[src/rtl/regbank_wr_ctrl.sv]
// regbank_wr_ctrl
//   Write-port controller for a 32 x 32 register bank. After reset it
//   optionally zero-fills r1..r31, then arbitrates between two write
//   requesters using a round-robin pointer. Register r0 is hard-wired
//   zero, so it is never written.
//
// Ports
//   clk             rising-edge clock shared with the register bank
//   rst             asynchronous active-high reset
//   req_a_valid     requester A (ALU writeback) has a write pending
//   req_a_reg       requester A destination register index
//   req_a_data      requester A write data
//   req_a_ready     requester A write accepted this cycle (combinational)
//   req_b_*         same as req_a_*, for requester B (load unit)
//   writereg        register bank write index (registered)
//   writedata       register bank write data (registered)
//   writeflag       register bank write enable (registered)
//   init_done       zero-fill finished, arbitration live
//
// Parameter
//   CLEAR_ON_RESET  1 = zero-fill after reset, 0 = go straight to arbitration
//
// state   | meaning
// --------+-------------------------------------------------------------
// ST_INIT | zero-fill: write 0 to r[cnt], cnt = 1..31; cnt wraps to 0
//         | after r31 is issued, which marks the hand-over cycle
// ST_RUN  | arbitration between requesters A and B, one write per cycle

module regbank_wr_ctrl #(
   parameter int CLEAR_ON_RESET = 1
) (
   input  logic        clk,
   input  logic        rst,
   input  logic        req_a_valid,
   input  logic [4:0]  req_a_reg,
   input  logic [31:0] req_a_data,
   output logic        req_a_ready,
   input  logic        req_b_valid,
   input  logic [4:0]  req_b_reg,
   input  logic [31:0] req_b_data,
   output logic        req_b_ready,
   output logic [4:0]  writereg,
   output logic [31:0] writedata,
   output logic        writeflag,
   output logic        init_done
);

   typedef enum logic {
      ST_INIT = 1'b0,
      ST_RUN  = 1'b1
   } state_t;

   localparam state_t RST_STATE = (CLEAR_ON_RESET != 0) ? ST_INIT : ST_RUN;
   localparam logic   PTR_A     = 1'b0;
   localparam logic   PTR_B     = 1'b1;

   state_t      state, state_nxt;
   logic [4:0]  cnt, cnt_nxt;
   logic        ptr, ptr_nxt;
   logic        flag_nxt;
   logic [4:0]  reg_nxt;
   logic [31:0] data_nxt;
   logic        done_nxt;
   logic        grant_a, grant_b;

   always_ff @(posedge clk or posedge rst) begin
      if (rst) begin
         state     <= RST_STATE;
         cnt       <= 5'd1;
         ptr       <= PTR_A;
         writeflag <= 1'b0;
         writereg  <= 5'd0;
         writedata <= 32'd0;
         init_done <= 1'b0;
      end else begin
         state     <= state_nxt;
         cnt       <= cnt_nxt;
         ptr       <= ptr_nxt;
         writeflag <= flag_nxt;
         writereg  <= reg_nxt;
         writedata <= data_nxt;
         init_done <= done_nxt;
      end
   end

   always_comb begin
      state_nxt = state;
      cnt_nxt   = cnt;
      ptr_nxt   = ptr;
      flag_nxt  = 1'b0;
      reg_nxt   = writereg;
      data_nxt  = writedata;
      done_nxt  = init_done;
      grant_a   = 1'b0;
      grant_b   = 1'b0;

      case (state)
         ST_INIT: begin
            // cnt == 0 only after the r31 write has been issued
            if (cnt == 5'd0) begin
               state_nxt = ST_RUN;
               done_nxt  = 1'b1;
            end else begin
               flag_nxt = 1'b1;
               reg_nxt  = cnt;
               data_nxt = 32'd0;
               cnt_nxt  = cnt + 5'd1;
            end
         end
         ST_RUN: begin
            done_nxt = 1'b1;
            if (req_a_valid && (!req_b_valid || ptr == PTR_A)) begin
               grant_a = 1'b1;
            end else if (req_b_valid) begin
               grant_b = 1'b1;
            end

            // A write to r0 is accepted and moves the pointer, but never
            // reaches the bank; the last index/data stay on the bus.
            if (grant_a) begin
               ptr_nxt = PTR_B;
               if (req_a_reg != 5'd0) begin
                  flag_nxt = 1'b1;
                  reg_nxt  = req_a_reg;
                  data_nxt = req_a_data;
               end
            end else if (grant_b) begin
               ptr_nxt = PTR_A;
               if (req_b_reg != 5'd0) begin
                  flag_nxt = 1'b1;
                  reg_nxt  = req_b_reg;
                  data_nxt = req_b_data;
               end
            end
         end
         default: state_nxt = RST_STATE;
      endcase

      // rst gates ready directly so nothing is acknowledged while reset is high
      req_a_ready = grant_a & ~rst;
      req_b_ready = grant_b & ~rst;
   end

endmodule

[config.mk]
export PLATFORM = ihp-sg13g2
export DESIGN_NAME = regbank_wr_ctrl
export DESIGN_NICKNAME = d
export VERILOG_FILES = /design/src/rtl/regbank_wr_ctrl.sv
export SDC_FILE = /design/constraint.sdc
export NUM_CORES = 1
export LEC_CHECK = 0
export ABC_AREA = 1
export BUFFER_PORTS_ARGS = -buffer_cell sg13g2_buf_2
export CORE_MARGIN = 20
export CORE_UTILIZATION = 45
export DETAILED_ROUTE_END_ITERATION = 12
export PLACE_DENSITY = 0.75
export SKIP_LAST_GASP = 1
export SYNTH_ARGS = -nofsm -noshare
export SYNTH_HDL_FRONTEND = slang
export SYNTH_SLANG_ARGS = --single-unit
[constraint.sdc]
create_clock -name clk -period 3.7 [get_ports clk]
set_input_delay 0.555 -clock clk [delete_from_list [all_inputs] [get_ports clk]]
set_output_delay 0.555 -clock clk [all_outputs]
set_load 0.05 [all_outputs]
---- Yosys cells after proc, flatten, opt, wreduce, memory -nomap -nowiden ----
Index checks and enable logic that the tools add are counted.
storage, ports and cells
  flip-flop bits (word level) ............. 46
  logic and storage cells ................. 60
  bits of input ports ..................... 78
  RAM bits ................................ 0
  output and inout bits ................... 41
  latch bits .............................. 0
  memories kept ........................... 0
  ROM bits ................................ 0
operators by class
  shift-type cells ........................ 0
  reduce and logical (&&, ||, !) cells .... 10
  add/subtract/negate cells ............... 1
  div/mod/pow operators ................... 0
  equality and inequality tests ........... 5
  magnitude comparators ................... 0
  bitwise logic cells ..................... 6
  multiplexer cells ....................... 31
  multipliers ............................. 0
operators with widths
  cell                   number
  $mux W32               5
  $pmux W32 S2           1
  $mux W5                5
  $mux W1                17
  $pmux W5 S2            1
  $reduce_bool A5 Y1     2
  $ne A3 B1 Y1 const B   2
  $add A5 B1 Y5 const B  1
  $logic_not A5 Y1       1
  $ne A2 B2 Y1 const B   2
  $not A1 Y1             4
  $pmux W1 S2            2
  $reduce_and A2 Y1      2
  $reduce_and A4 Y1      1
  $ne A3 B2 Y1 const B   1
  $and A1 B1 Y1          2
  $reduce_bool A2 Y1     1
  $logic_and A1 B1 Y1    1
  $logic_not A1 Y1       1
  $logic_or A1 B1 Y1     1

---- Longest topological paths before layout ----
Gate-level depths: netlist of the first run.
  depth after elaboration ................. 8
  depth in mapped cells ................... 9
  depth with buffers taken out ............ 8

---- Least setup slack after synthesis of the first run ----
Ideal clock, no wire load.
  kind .................................... in2out
  from .................................... input req_a_valid
  to ...................................... output req_b_ready
  slack ................................... 1.841 ns
  cell stages on the path ................. 5
  arrival time ............................ 1.304 ns
  buffers on the path ..................... 2
  data required time ...................... 3.145 ns
  path through ............................ buf_2 a21oi_2 buf_2 nand2_1 nor2_1
on the way
  word-level cells in the longest chain between the ends .. 5
ends and longest elaborated chain
  element                RTL line  RTL
  from (decl)            34        input logic req_a_valid,
  $logic_and A1 B1 Y1    112       if (req_a_valid && (!req_b_valid || ptr == PTR_A)) begin
  $mux W1                112
  $mux W1 (2 in series)  97        case (state)
  $and A1 B1 Y1          141       req_b_ready = grant_b & ~rst;
  to (decl)              41        output logic req_b_ready,
Every way passes these cells. The select of a mux whose other input is x is not followed.

---- Worst setup path after layout of the first run ----
  from .................................... input req_b_valid
  to ...................................... output req_b_ready
on the way
  word-level cells in the longest chain between the ends .. 7
  elaborated cells between the ends (all ways) .. 8
  those cells by class .................... 4 x mux; 1 x bitwise; 3 x reduce/logical
ends and longest elaborated chain
  element                  RTL line  RTL
  from (decl)              38        input logic req_b_valid,
  $logic_not A1 Y1         112
  $logic_or A1 B1 Y1       112
  $logic_and A1 B1 Y1      112
  $mux W1 *                112
  $mux W1 * (2 in series)  97
  $and A1 B1 Y1 *          141
Mark *: on every way between the ends. The rest lies on a longest branch, timed or not. The select of a mux whose other input is x is not followed.

==> summary.md, run 1 <==
| Metric | Value |
|---|---|
| FF-to-FF setup slack | between 2 and 2.5 ns |
| Root Driver | buf_4 |
| Min Tclk post-route | 1.88 ns |
| Main synth FF type | dfrbpq_1 |
| Number of global-route vias before repair | between 2000 and 3000 |
| Max-Cap Viols | 0 |
| Clock-pin slew on the worst setup and hold paths | ~0.040 ns |
| Crit end category | output pin |
| Post-Synthesis Cells | 348 |
| H-tree Lvls | 3 |
| Antenna violations before repair | 0 |
| LEAKAGE | ~290 nW |
| Fraction of layout cells with a size suffix above 1 | 0.270 |
| Critical Path Start Type | input port |
| Critical-path cell list | buf_2 -> nand2_2 -> buf_1 -> a21oi_2 -> nand2_1 -> nor2_1 -> buf_2 |
| Post-synthesis instance area | 0.00482 mm^2 |
| Post-route ant nets | 0 |
| DIE WIDTH | 144 um |
| RSZ-0062 raised after global routing | false |
| Final Setup Violations | 0 |
| DP Area | 0.00588 mm^2 |
| Pwr per Cell Area | just over 200 mW/mm^2 |
| CP delay by family, top | buffers and inverters |
| Post-CTS Setup Inserts | 0 |
| Fill cells | 596 |
| ANT cells | 0 |
| Crit path top cell by count | buf_2 |
| Slew HR | 0.906 |
| Top Usage Layer GRT | Metal2 |
| Fin nets | between 500 and 600 |
| GP Congestion | about 0.52 |
| Vias | ~2700 |
| Placed cells | slightly below 500 |
| Final Hold Slack | a little under 0.3 ns |
| Max clock buf depth | 2 |
| Share of the synthesized area in the top cell type | 0.467 |
| CP max stage delay | approximately 0.17 ns |
| Max VDD drop | around 2500 uV |
| Comb power frac | 0.237 |
| Synth Net Count | roughly 430 |
| Max Fclk | around 530 MHz |
| Max-fanout violation count | 0 |
| Crit path buffers/inverters | 3 |
| Slowest cell on the critical path | buf_1 |
| Grt Metal2 use | 0.220 |
| Avg Synthesized Cell Area | 13.9 um^2 |
| Worst min path class | flop to flop |
| Final count of hold timing violations | 0 |
| Reg-to-Reg End | writedata[24]$_DFFE_PP0P_ |
| GR Layer Usage Metal3 | 0.115 |
| # rows | 26 |
| Req. time, crit path | 3.14 ns |
| CTS tree | done |
| Remaining DRCs | 0 |
| Synth area leaders | dfrbpq_1 47%, nand2_1 25%, nand3_1 7.7% |
| Synth cell count leaders | 165 x nand2_1, 46 x dfrbpq_1, 41 x nand3_1, 32 x nand4_1, 15 x buf_1 |
| Worst-Margin Slew | approximately 0.24 ns |
| WP data arrival | between 1 and 1.5 ns |
| Distinct cells, synth | 23 |
| Die area | a little over 0.02 mm^2 |
| Most frequent cell after synthesis | nand2_1 |
| Design area | about 0.006 mm^2 |
| Post-cts sizing count | 0 |
| Crit path to | req_b_ready |
| Seq/Total Area, Yosys | 0.467 |
| Sw frac | 0.261 |
| Hold_buf cts | 0 |
| Core Footprint | between 0.01 and 0.015 mm^2 |
| I/O pin total | about 120 |
| Switching pwr | ~330 uW |
| Start point of the critical path | req_b_valid |
| Die Ht | approximately 140 um |
| Pin count of the biggest net entering global routing | 9 |
| P&R area growth vs syn | 24.8% |
| Synth Register Bits | 46 |
| Cells on worst reg2reg path | 10 |
| CP Max Fanout | 8 |
| Initial DRC Count | between 100 and 150 |
| PortBufs | approximately 120 |
| Clk pwr share | 0.159 |
| Grt ovf | 0 |
| Via/cell ratio | 5.41 |
| CTS Buf Count | 9 |
| CP Depth | 7 |
| Initial core utilization | 0.475 |
| Total Wirelength | about 12000 um |
| Routing usage on Metal4 | 0 |
| R2R Path Start | ptr$_DFFE_PP0P_ |
| Crit Path Category | input port to output pin |
| GR Util All Layers | 0.0804 |
| Status | completed |
| First-pass GRT wire length | 18200 um |
| Tap cell count | 0 |
| Clock Sinks | 46 |
| P_int | roughly 920 uW |
| Tcrit/Tclk final | 0.508 |
| DPL Wire Length | between 10000 and 15000 um |
| Largest area contributor in the netlist | dfrbpq_1 |
| Yosys Warn Count | 1 |
| Seq pwr share | 0.605 |
| Post-DR wirelength/cell | between 20 and 25 um |
| Setup tns final | 0 ns |
| Worst skew pair latency | 0.23 ns |
| Final worst clock skew | a little over 0.007 ns |
| Post-Layout Cell Count | about 490 |
| Drt pass-1 iters | 6 |
| Max Slew Vio Count | 0 |
==> kinds of logic after synthesis <==
group           count (synthesis)  share of synthesized area
simple gates                  261                      0.438
flops                          46                      0.467
buf+inv                        32                     0.0726
compound gates                  6                     0.0132
xor+xnor                        3                    0.00903
==> how the worst min path moves through the flow <==
stage	startpoint	endpoint	slack, ns	depth (start not counted)
finish	writedata[26]$_DFFE_PP0P_	writedata[26]$_DFFE_PP0P_	0.29	2
detailed placement	writedata[7]$_DFFE_PP0P_	writedata[7]$_DFFE_PP0P_	0.28	2
floorplan	cnt[4]$_DFFE_PP0P_	cnt[4]$_DFFE_PP0P_	0.28	1
CTS	writedata[1]$_DFFE_PP0P_	writedata[1]$_DFFE_PP0P_	0.29	2
global route	writedata[7]$_DFFE_PP0P_	writedata[7]$_DFFE_PP0P_	0.30	2
global placement	writedata[21]$_DFFE_PP0P_	writedata[21]$_DFFE_PP0P_	0.28	2
==> layout make-up <==
cell class | instances | area (um^2) | area share
clock buffers | 9 | 131 | 0.0217
multi-input cells | 270 | 2220 | 0.369
clock inverters | 2 | 10.9 | 0.00181
flip-flops and latches | 46 | 2250 | 0.374
repair buffers | 158 | 1360 | 0.226
inverters | 7 | 43.5 | 0.00724
==> per-layer routing <==
| metal | up-vias | wire length [um] | part of all wire |
|---|---|---|---|
| Metal5 | - | 9 | 0.00075 |
| Metal4 | 2 | 225 | 0.019 |
| Metal3 | 52 | 4660 | 0.39 |
| Metal2 | 1141 | 7130 | 0.59 |
| Metal1 | 1468 | - | - |
==> power by group through the flow <==
stage / Sequential [mW] / Clock (mW) / Combinational, mW
floorplan: 0.860 / 0 / 0.103
global placement: 0.763 / 0 / 0.294
detailed placement: 0.765 / 0 / 0.298
CTS: 0.757 / 0.202 / 0.299
global route: 0.761 / 0.220 / 0.320
finish: 0.757 / 0.198 / 0.296
==> cell usage in the layout, fill, tap and decap left out <==
cell	n
or2_1	1
nand2_1	165
a21oi_2	1
a21oi_1	3
a21o_1	1
nand4_1	32
inv_4	1
buf_4	9
xnor2_1	3
nor3_1	2
nor2b_2	1
nor2_1	13
o21ai_1	1
nand2b_1	1
nor2b_1	2
dfrbpq_1	46
buf_2	118
nand2_2	2
nor2_2	1
nand3_1	41
buf_1	40
inv_1	8
==> worst register-to-register path, delay by kind of cell, from the launching register on <==
kind	cells	stage delay, ns
AOI/OAI and AO/OA	1	0.12
buffers and inverters	4	0.67
and+or+nand+nor	5	0.37
DFF	1	0.20
==> flip-flops by register name, summed over array words and instances (netlist names) <==
name and cells:
writedata 32, cnt 5, writereg 5, init_done 1, ptr 1, state 1
writeflag 1
==> metrics by stage <==
stage | util | total power [mW] | worst slack (ns)
after floorplan | - | 0.963 | 1.84
after global placement | 0.579 | 1.06 | 1.83
after detailed placement | 0.579 | 1.06 | 1.81
after CTS | 0.593 | 1.26 | 1.82
after global routing | 0.593 | 1.30 | 1.74
final | 0.593 | 1.25 | 1.82
Note: power is estimated with default switching activity, not from simulation.
==> inputs of run 2 (changes only) <==
Settings changed: PLACE_DENSITY 0.75 to 0.78.
Clock period 3.7 ns to 1.5 ns, I/O delays scaled along.
==> run 2 against run 1 <==
- total power grew 150%
- worst hold slack worse by 0.040 ns
- cell area increased by 1.7%
- critical path type is now flop to flop
- setup slack got worse by 1.6 ns
- global-route usage is 0.28 points higher
- critical path depth unchanged
- core utilization grew 0.98 points
- via count rose by 5.7%
==> summary.md, run 2 (synthesized netlist as in run 1, its figures left out) <==
| Metric | Value |
|---|---|
| Status | completed |
| Max-fanout violation count | 0 (unchanged) |
| Number of global-route vias before repair | 2757 (+0.47%) |
| Slowest cell on the critical path | dfrbpq_1 |
| Crit end category | flop |
| CP Max Fanout | 8 (unchanged) |
| CTS tree | done |
| Final count of hold timing violations | 0 (unchanged) |
| Critical Path Start Type | flop |
| Hold_buf cts | 0 (unchanged) |
| Most frequent cells in the layout | 165 x nand2_1, 124 x buf_2, 46 x dfrbpq_1, 43 x buf_1, 41 x nand3_1 |
| Min Tclk post-route | around 1.3 ns |
| Die area | 0.0206 mm^2 (unchanged) |
| Placed cells | 491 (+2.1%) |
| RSZ-0062 raised after global routing | false |
| Req. time, crit path | 1.62 ns (-1.52 ns) |
| Metal3 wire length | 4890 um (+5.1%) |
| Vias | 2814 (+5.7%) |
| Worst min path class | input port to flop |
| Setup tns final | 0 ns (unchanged) |
| Initial DRC Count | 151 (+2.7%) |
| Metal4 Wirelength | 295 um (+31%) |
| Post-Layout Cell Count | 502 (+2.0%) |
| ANT cells | 0 (unchanged) |
| Most common cell after layout, fill and taps aside | nand2_1 |
| H-tree Lvls | 3 (unchanged) |
| Max Slew Vio Count | 0 (unchanged) |
| I/O pin total | 119 (unchanged) |
| Post-CTS Setup Inserts | 0 (unchanged) |
| Clock Sinks | 46 (unchanged) |
| Crit path top cell by count | buf_1 |
| Max reg flops | 32 (unchanged) |
| R2R Path Start | state$_DFF_PP0_ |
| Setup ws final | 0.237 ns (-1.58 ns) |
| Post-DR wirelength/cell | 25.0 um (+2.2%) |
| Pin count of the biggest net entering global routing | 9 (unchanged) |
| Fin nets | 580 (+1.8%) |
| WP data arrival | 1.38 ns (+0.05 ns) |
| PortBufs | 118 (unchanged) |
| Tap cell count | 0 (unchanged) |
| Reg with most FFs | writedata |
| FF-to-FF setup slack | 0.24 ns (-1.99 ns) |
| CTS Buf Count | 9 (unchanged) |
| Post-route ant nets | 0 (unchanged) |
| Fraction of layout cells with a size suffix above 1 | 0.279 (+0.00856) |
| Total Wirelength | 12500 um (+4.3%) |
| Hold path endpoint | writedata[16]$_DFFE_PP0P_ |
| Cells on worst reg2reg path | 7 (-3) |
| Clock-pin slew on the worst setup and hold paths | 0.05 ns (about the same) |
| Die Ht | 144 um (unchanged) |
| CP max stage delay | 0.24 ns (+0.07 ns) |
| DPL Wire Length | 10400 um (+2.1%) |
| Top flop regs | writedata x32, cnt x5, writereg x5 |
| Final Setup Violations | 0 (unchanged) |
| WHS Path Cells | 5 (+3) |
| Hold Path Origin | req_b_data[16] |
| Initial core utilization | 0.475 (unchanged) |
| Grt ovf | 0 (unchanged) |
| GR Util All Layers | 0.0832 (+0.00280) |
| Final worst clock skew | 0.0104 ns (+0.00327 ns) |
| First-pass GRT wire length | 18600 um (+2.0%) |
| Max Fclk | 792 MHz |
| Reg-to-Reg End | writedata[23]$_DFFE_PP0P_ |
| Tcrit/Tclk final | 0.842 |
| Crit path buffers/inverters | 3 (unchanged) |
| Antenna violations before repair | 0 (unchanged) |
| Worst-Margin Slew | 0.232 ns (-0.00403 ns) |
| WL Metal2 | 7320 um (+2.8%) |
| Place WS | 0.219 ns (-1.59 ns) |
| Via/cell ratio | 5.61 (+3.6%) |
| Worst skew pair latency | 0.24 ns (about the same) |
| DIE WIDTH | 144 um (unchanged) |
| LEAKAGE | 277 nW (-3.2%) |
| CP delay by family, top | buffers and inverters |
| GP Congestion | 0.521 (+1.1%) |
| # rows | 26 (unchanged) |
| Pwr per Cell Area | 509 mW/mm^2 (+140%) |
| Core Footprint | 0.0101 mm^2 (unchanged) |
| Root Driver | buf_4 |
| Crit Path Category | flop to flop |
| Max VDD drop | 8170 uV (+220%) |
| Drt pass-1 iters | 4 (-2) |
| Max clock buf depth | 2 (unchanged) |
| P&R area growth vs syn | 26.9% |
| Max-Cap Viols | 0 (unchanged) |
| Slew HR | 0.908 (+0.00161) |
| Post-cts sizing count | 0 (unchanged) |
| Utilization after layout | 0.603 (+0.00984) |
| Critical-path cell list | buf_1 -> buf_1 -> buf_1 -> nand4_1 -> nand2_1 -> nand3_1 -> nand2_1 |
| Remaining DRCs | 0 (unchanged) |
run 2: cell types whose count changed in the layout (fill, tap and decap cells not counted), sizes merged:
cell and delta:
buf +10
run 2: worst register-to-register path: cells and delay by family, from the launching register on:
family | cells | stage delay (ns)
AND/OR/NAND/NOR | 4 | 0.36
buffers and inverters | 3 | 0.55
flip-flops | 1 | 0.24
run 2: power by group:
| part | total [mW] | internal [mW] | switching [mW] |
|---|---|---|---|
| clock network | 0.498 | 0.225 | 0.273 |
| registers | 1.87 | 1.82 | 0.0486 |
| logic | 0.753 | 0.247 | 0.505 |
| total | 3.12 | 2.29 | 0.827 |
run 2: area by class of cell:
class	count	area [um^2]
fillers	600	4020
flip-flops and latches	46	2250
multi-input cells	270	2220
repair buffers	168	1460
clock buffers	9	131
inverters	7	43.5
clock inverters	2	10.9
run 2: worst max path at each step:
| stage | from | end | cells past startpoint |
|---|---|---|---|
| 3_5_place_dp | req_b_valid | writedata[25]$_DFFE_PP0P_ | 9 |
| 2_1_floorplan | rst | cnt[0]$_DFFE_PP1P_ | 1 |
| 6_report | state$_DFF_PP0_ | writedata[23]$_DFFE_PP0P_ | 7 |
| 5_1_grt | state$_DFF_PP0_ | req_b_ready | 5 |
| 4_1_cts | state$_DFF_PP0_ | req_b_ready | 5 |
| 3_3_place_gp | req_a_valid | writedata[30]$_DFFE_PP0P_ | 8 |
run 2: per-stage QoR:
stage,hold slack (ns),power (mW),cell area (um^2)
2_1_floorplan,0.279,2.38,4820
3_3_place_gp,0.276,2.62,5980
3_5_place_dp,0.280,2.64,5980
4_1_cts,0.241,3.13,6120
5_1_grt,0.244,3.24,6120
6_report,0.249,3.12,6120
run 2: routing by layer:
metal / share of wire / global-route usage
Metal2: 0.58 / 0.236
Metal4: 0.024 / 0
Metal3: 0.39 / 0.112
Metal5: 0.0015 / 0
==> inputs of run 3 (changes only) <==
Settings changed: PLACE_DENSITY 0.78 to 0.75.
Clock period 1.5 ns to 1.2 ns, I/O delays scaled along.
==> run 3 against run 2 <==
- critical path depth fell by 1
- cell count rose by 1.8%
- clock power up 24%
- critical path type is now flop to output pin
- largest power group unchanged
==> summary.md, run 3 (synthesized netlist as in run 1, its figures left out) <==
| Metric | Value |
|---|---|
| Core Footprint | 0.0101 mm^2 (unchanged) |
| CP Max Fanout | 8 (unchanged) |
| Grt ovf | 0 (unchanged) |
| Antenna violations before repair | 0 (unchanged) |
| Max Slew Vio Count | 0 (unchanged) |
| Post-route ant nets | 0 (unchanged) |
| LEAKAGE | 271 nW (-2.1%) |
| Tap cell count | 0 (unchanged) |
| Number of global-route vias before repair | 2773 (+0.58%) |
| Clock Sinks | 46 (unchanged) |
| Metal3 wire length | 4760 um (-2.7%) |
| Reg-to-Reg End | writedata[28]$_DFFE_PP0P_ |
| Via/cell ratio | 5.55 (-0.92%) |
| CTS tree | done |
| Most frequent cells in the layout | 164 x nand2_1, 125 x buf_2, 46 x buf_1, 45 x dfrbpq_1, 41 x nand3_1 |
| Initial core utilization | 0.475 (unchanged) |
| Max-Cap Viols | 0 (unchanged) |
| R2R Path Start | ptr$_DFFE_PP0P_ |
| CTS Buf Count | 9 (unchanged) |
| DIE WIDTH | 144 um (unchanged) |
| RSZ-0062 raised after global routing | true |
| Worst skew pair latency | 0.23 ns (about the same) |
| Vias | 2838 (+0.85%) |
| Crit Path Category | flop to output pin |
| Crit end category | output pin |
| Placed cells | 496 (+1.0%) |
| Tcrit/Tclk final | 0.942 |
| First-pass GRT wire length | 18300 um (-1.7%) |
| PortBufs | 118 (unchanged) |
| Hold_buf cts | 0 (unchanged) |
| Fin nets | 589 (+1.6%) |
| Fraction of layout cells with a size suffix above 1 | 0.294 (+0.0147) |
| P&R area growth vs syn | 30.3% |
| Pin count of the biggest net entering global routing | 9 (unchanged) |
| Max-fanout violation count | 0 (unchanged) |
| Fill cells | 586 (-2.3%) |
| Max VDD drop | 18000 uV (+120%) |
| Final worst clock skew | 0.00655 ns (-0.00389 ns) |
| Top flop regs | writedata x32, cnt x5, writereg x5 |
| Multi-input gate area | 0.00223 mm^2 (+0.65%) |
| Hold path endpoint | writedata[0]$_DFFE_PP0P_ |
| Utilization after layout | 0.619 (+0.0163) |
| Pwr per Cell Area | 623 mW/mm^2 (+22%) |
| DPL Wire Length | 10200 um (-2.5%) |
| Critical Path Start Type | flop |
| Final count of hold timing violations | 0 (unchanged) |
| Reg with most FFs | writedata |
| GP Congestion | 0.515 (-1.2%) |
| Die Ht | 144 um (unchanged) |
| Start point of the critical path | ptr$_DFFE_PP0P_ |
| Remaining DRCs | 0 (unchanged) |
| WHS Path Cells | 5 (unchanged) |
| I/O pin total | 119 (unchanged) |
| Post-DR wirelength/cell | 24.0 um (-3.9%) |
| Min Tclk post-route | between 1 and 1.5 ns |
| Post-Layout Cell Count | 511 (+1.8%) |
| WP data arrival | 0.95 ns (-0.43 ns) |
| Root Driver | buf_4 |
| Max reg flops | 32 (unchanged) |
| H-tree Lvls | 3 (unchanged) |
| Req. time, crit path | 1.02 ns (-0.60 ns) |
| Cells on worst reg2reg path | 8 (+1) |
| Storage element area | 0.00226 mm^2 (about the same) |
| FF-to-FF setup slack | 0.08 ns (-0.16 ns) |
| WL Metal2 | 7180 um (-2.0%) |
| Worst-Margin Slew | 0.239 ns (+0.00733 ns) |
| ANT cells | 0 (unchanged) |
| Max clock buf depth | 2 (unchanged) |
| Setup tns final | 0 ns (unchanged) |
| Initial DRC Count | 131 (-13%) |
| Most common cell after layout, fill and taps aside | nand2_1 |
| Metal4 Wirelength | 315 um (+6.8%) |
| Drt pass-1 iters | 4 (unchanged) |
| GR Util All Layers | 0.0816 (-0.00165) |
| Status | completed |
| Slew HR | 0.905 (-0.00293) |
| Hold Path Origin | req_b_data[0] |
| Die area | 0.0206 mm^2 (unchanged) |
| Clock-pin slew on the worst setup and hold paths | 0.05 ns (about the same) |
| Total Wirelength | 12300 um (-2.2%) |
| Worst min path class | input port to flop |
| # rows | 26 (unchanged) |
| Final Setup Violations | 0 (unchanged) |
| Max Fclk | roughly 900 MHz |
[run 3: changes by cell type in the layout (fill, tap and decap cells not counted), sizes merged]
cell,change
buf,+9
[run 3: how the worst max path moves through the flow]
| stage | end | slack [ns] |
|---|---|---|
| final | req_b_ready | 0.07 |
| after global placement | writedata[19]$_DFFE_PP0P_ | 0.07 |
| after floorplan | cnt[0]$_DFFE_PP1P_ | 0.009 |
| after global routing | req_b_ready | -0.02 |
| after detailed placement | writedata[17]$_DFFE_PP0P_ | 0.07 |
| after CTS | req_b_ready | 0.008 |
[run 3: final cells by class]
class,instances,share of cell area
Inverter,7,0.00693
Sequential cell,46,0.359
Clock inverter,2,0.00173
Timing Repair Buffer,177,0.256
Multi-Input combinational cell,270,0.355
Clock buffer,9,0.0208
[run 3: timing repair]
action                     4_1_cts  5_1_grt
resized for setup                5        7
setup endpoints to repair        1       29
setup buffers                    1        3
pin swaps                        1        2
[run 3: through the flow]
stage                     setup slack (ns)  instance area, um^2  hold WS [ns]  total power [mW]
after floorplan                    0.00881                 4820         0.279              2.97
after global placement              0.0676                 6060         0.275              3.29
after detailed placement            0.0653                 6060         0.277              3.31
after CTS                          0.00766                 6240         0.199              3.94
after global routing               -0.0193                 6280         0.196              4.08
final                               0.0694                 6280         0.206              3.91
[run 3: power by group]
part           internal, mW  total [mW]  switching, mW
Combinational         0.334       0.962          0.627
Sequential             2.27        2.33         0.0612
Clock                 0.281       0.619          0.338
Total                  2.89        3.91           1.03
[run 3: critical path, cell delays in order (launching register included)]
cell,delay [ns]
dfrbpq_1,0.20
nand2_2,0.08
a21oi_2,0.10
buf_8,0.10
nand2_2,0.06
nor2_2,0.07
buf_8,0.10
[run 3: routing by layer]
layer	track usage	share of wire	up-vias
Metal3	0.111	0.39	74
Metal1	-	-	1505
Metal4	0	0.026	0
Metal2	0.230	0.59	1259
Metal5	0	0	-
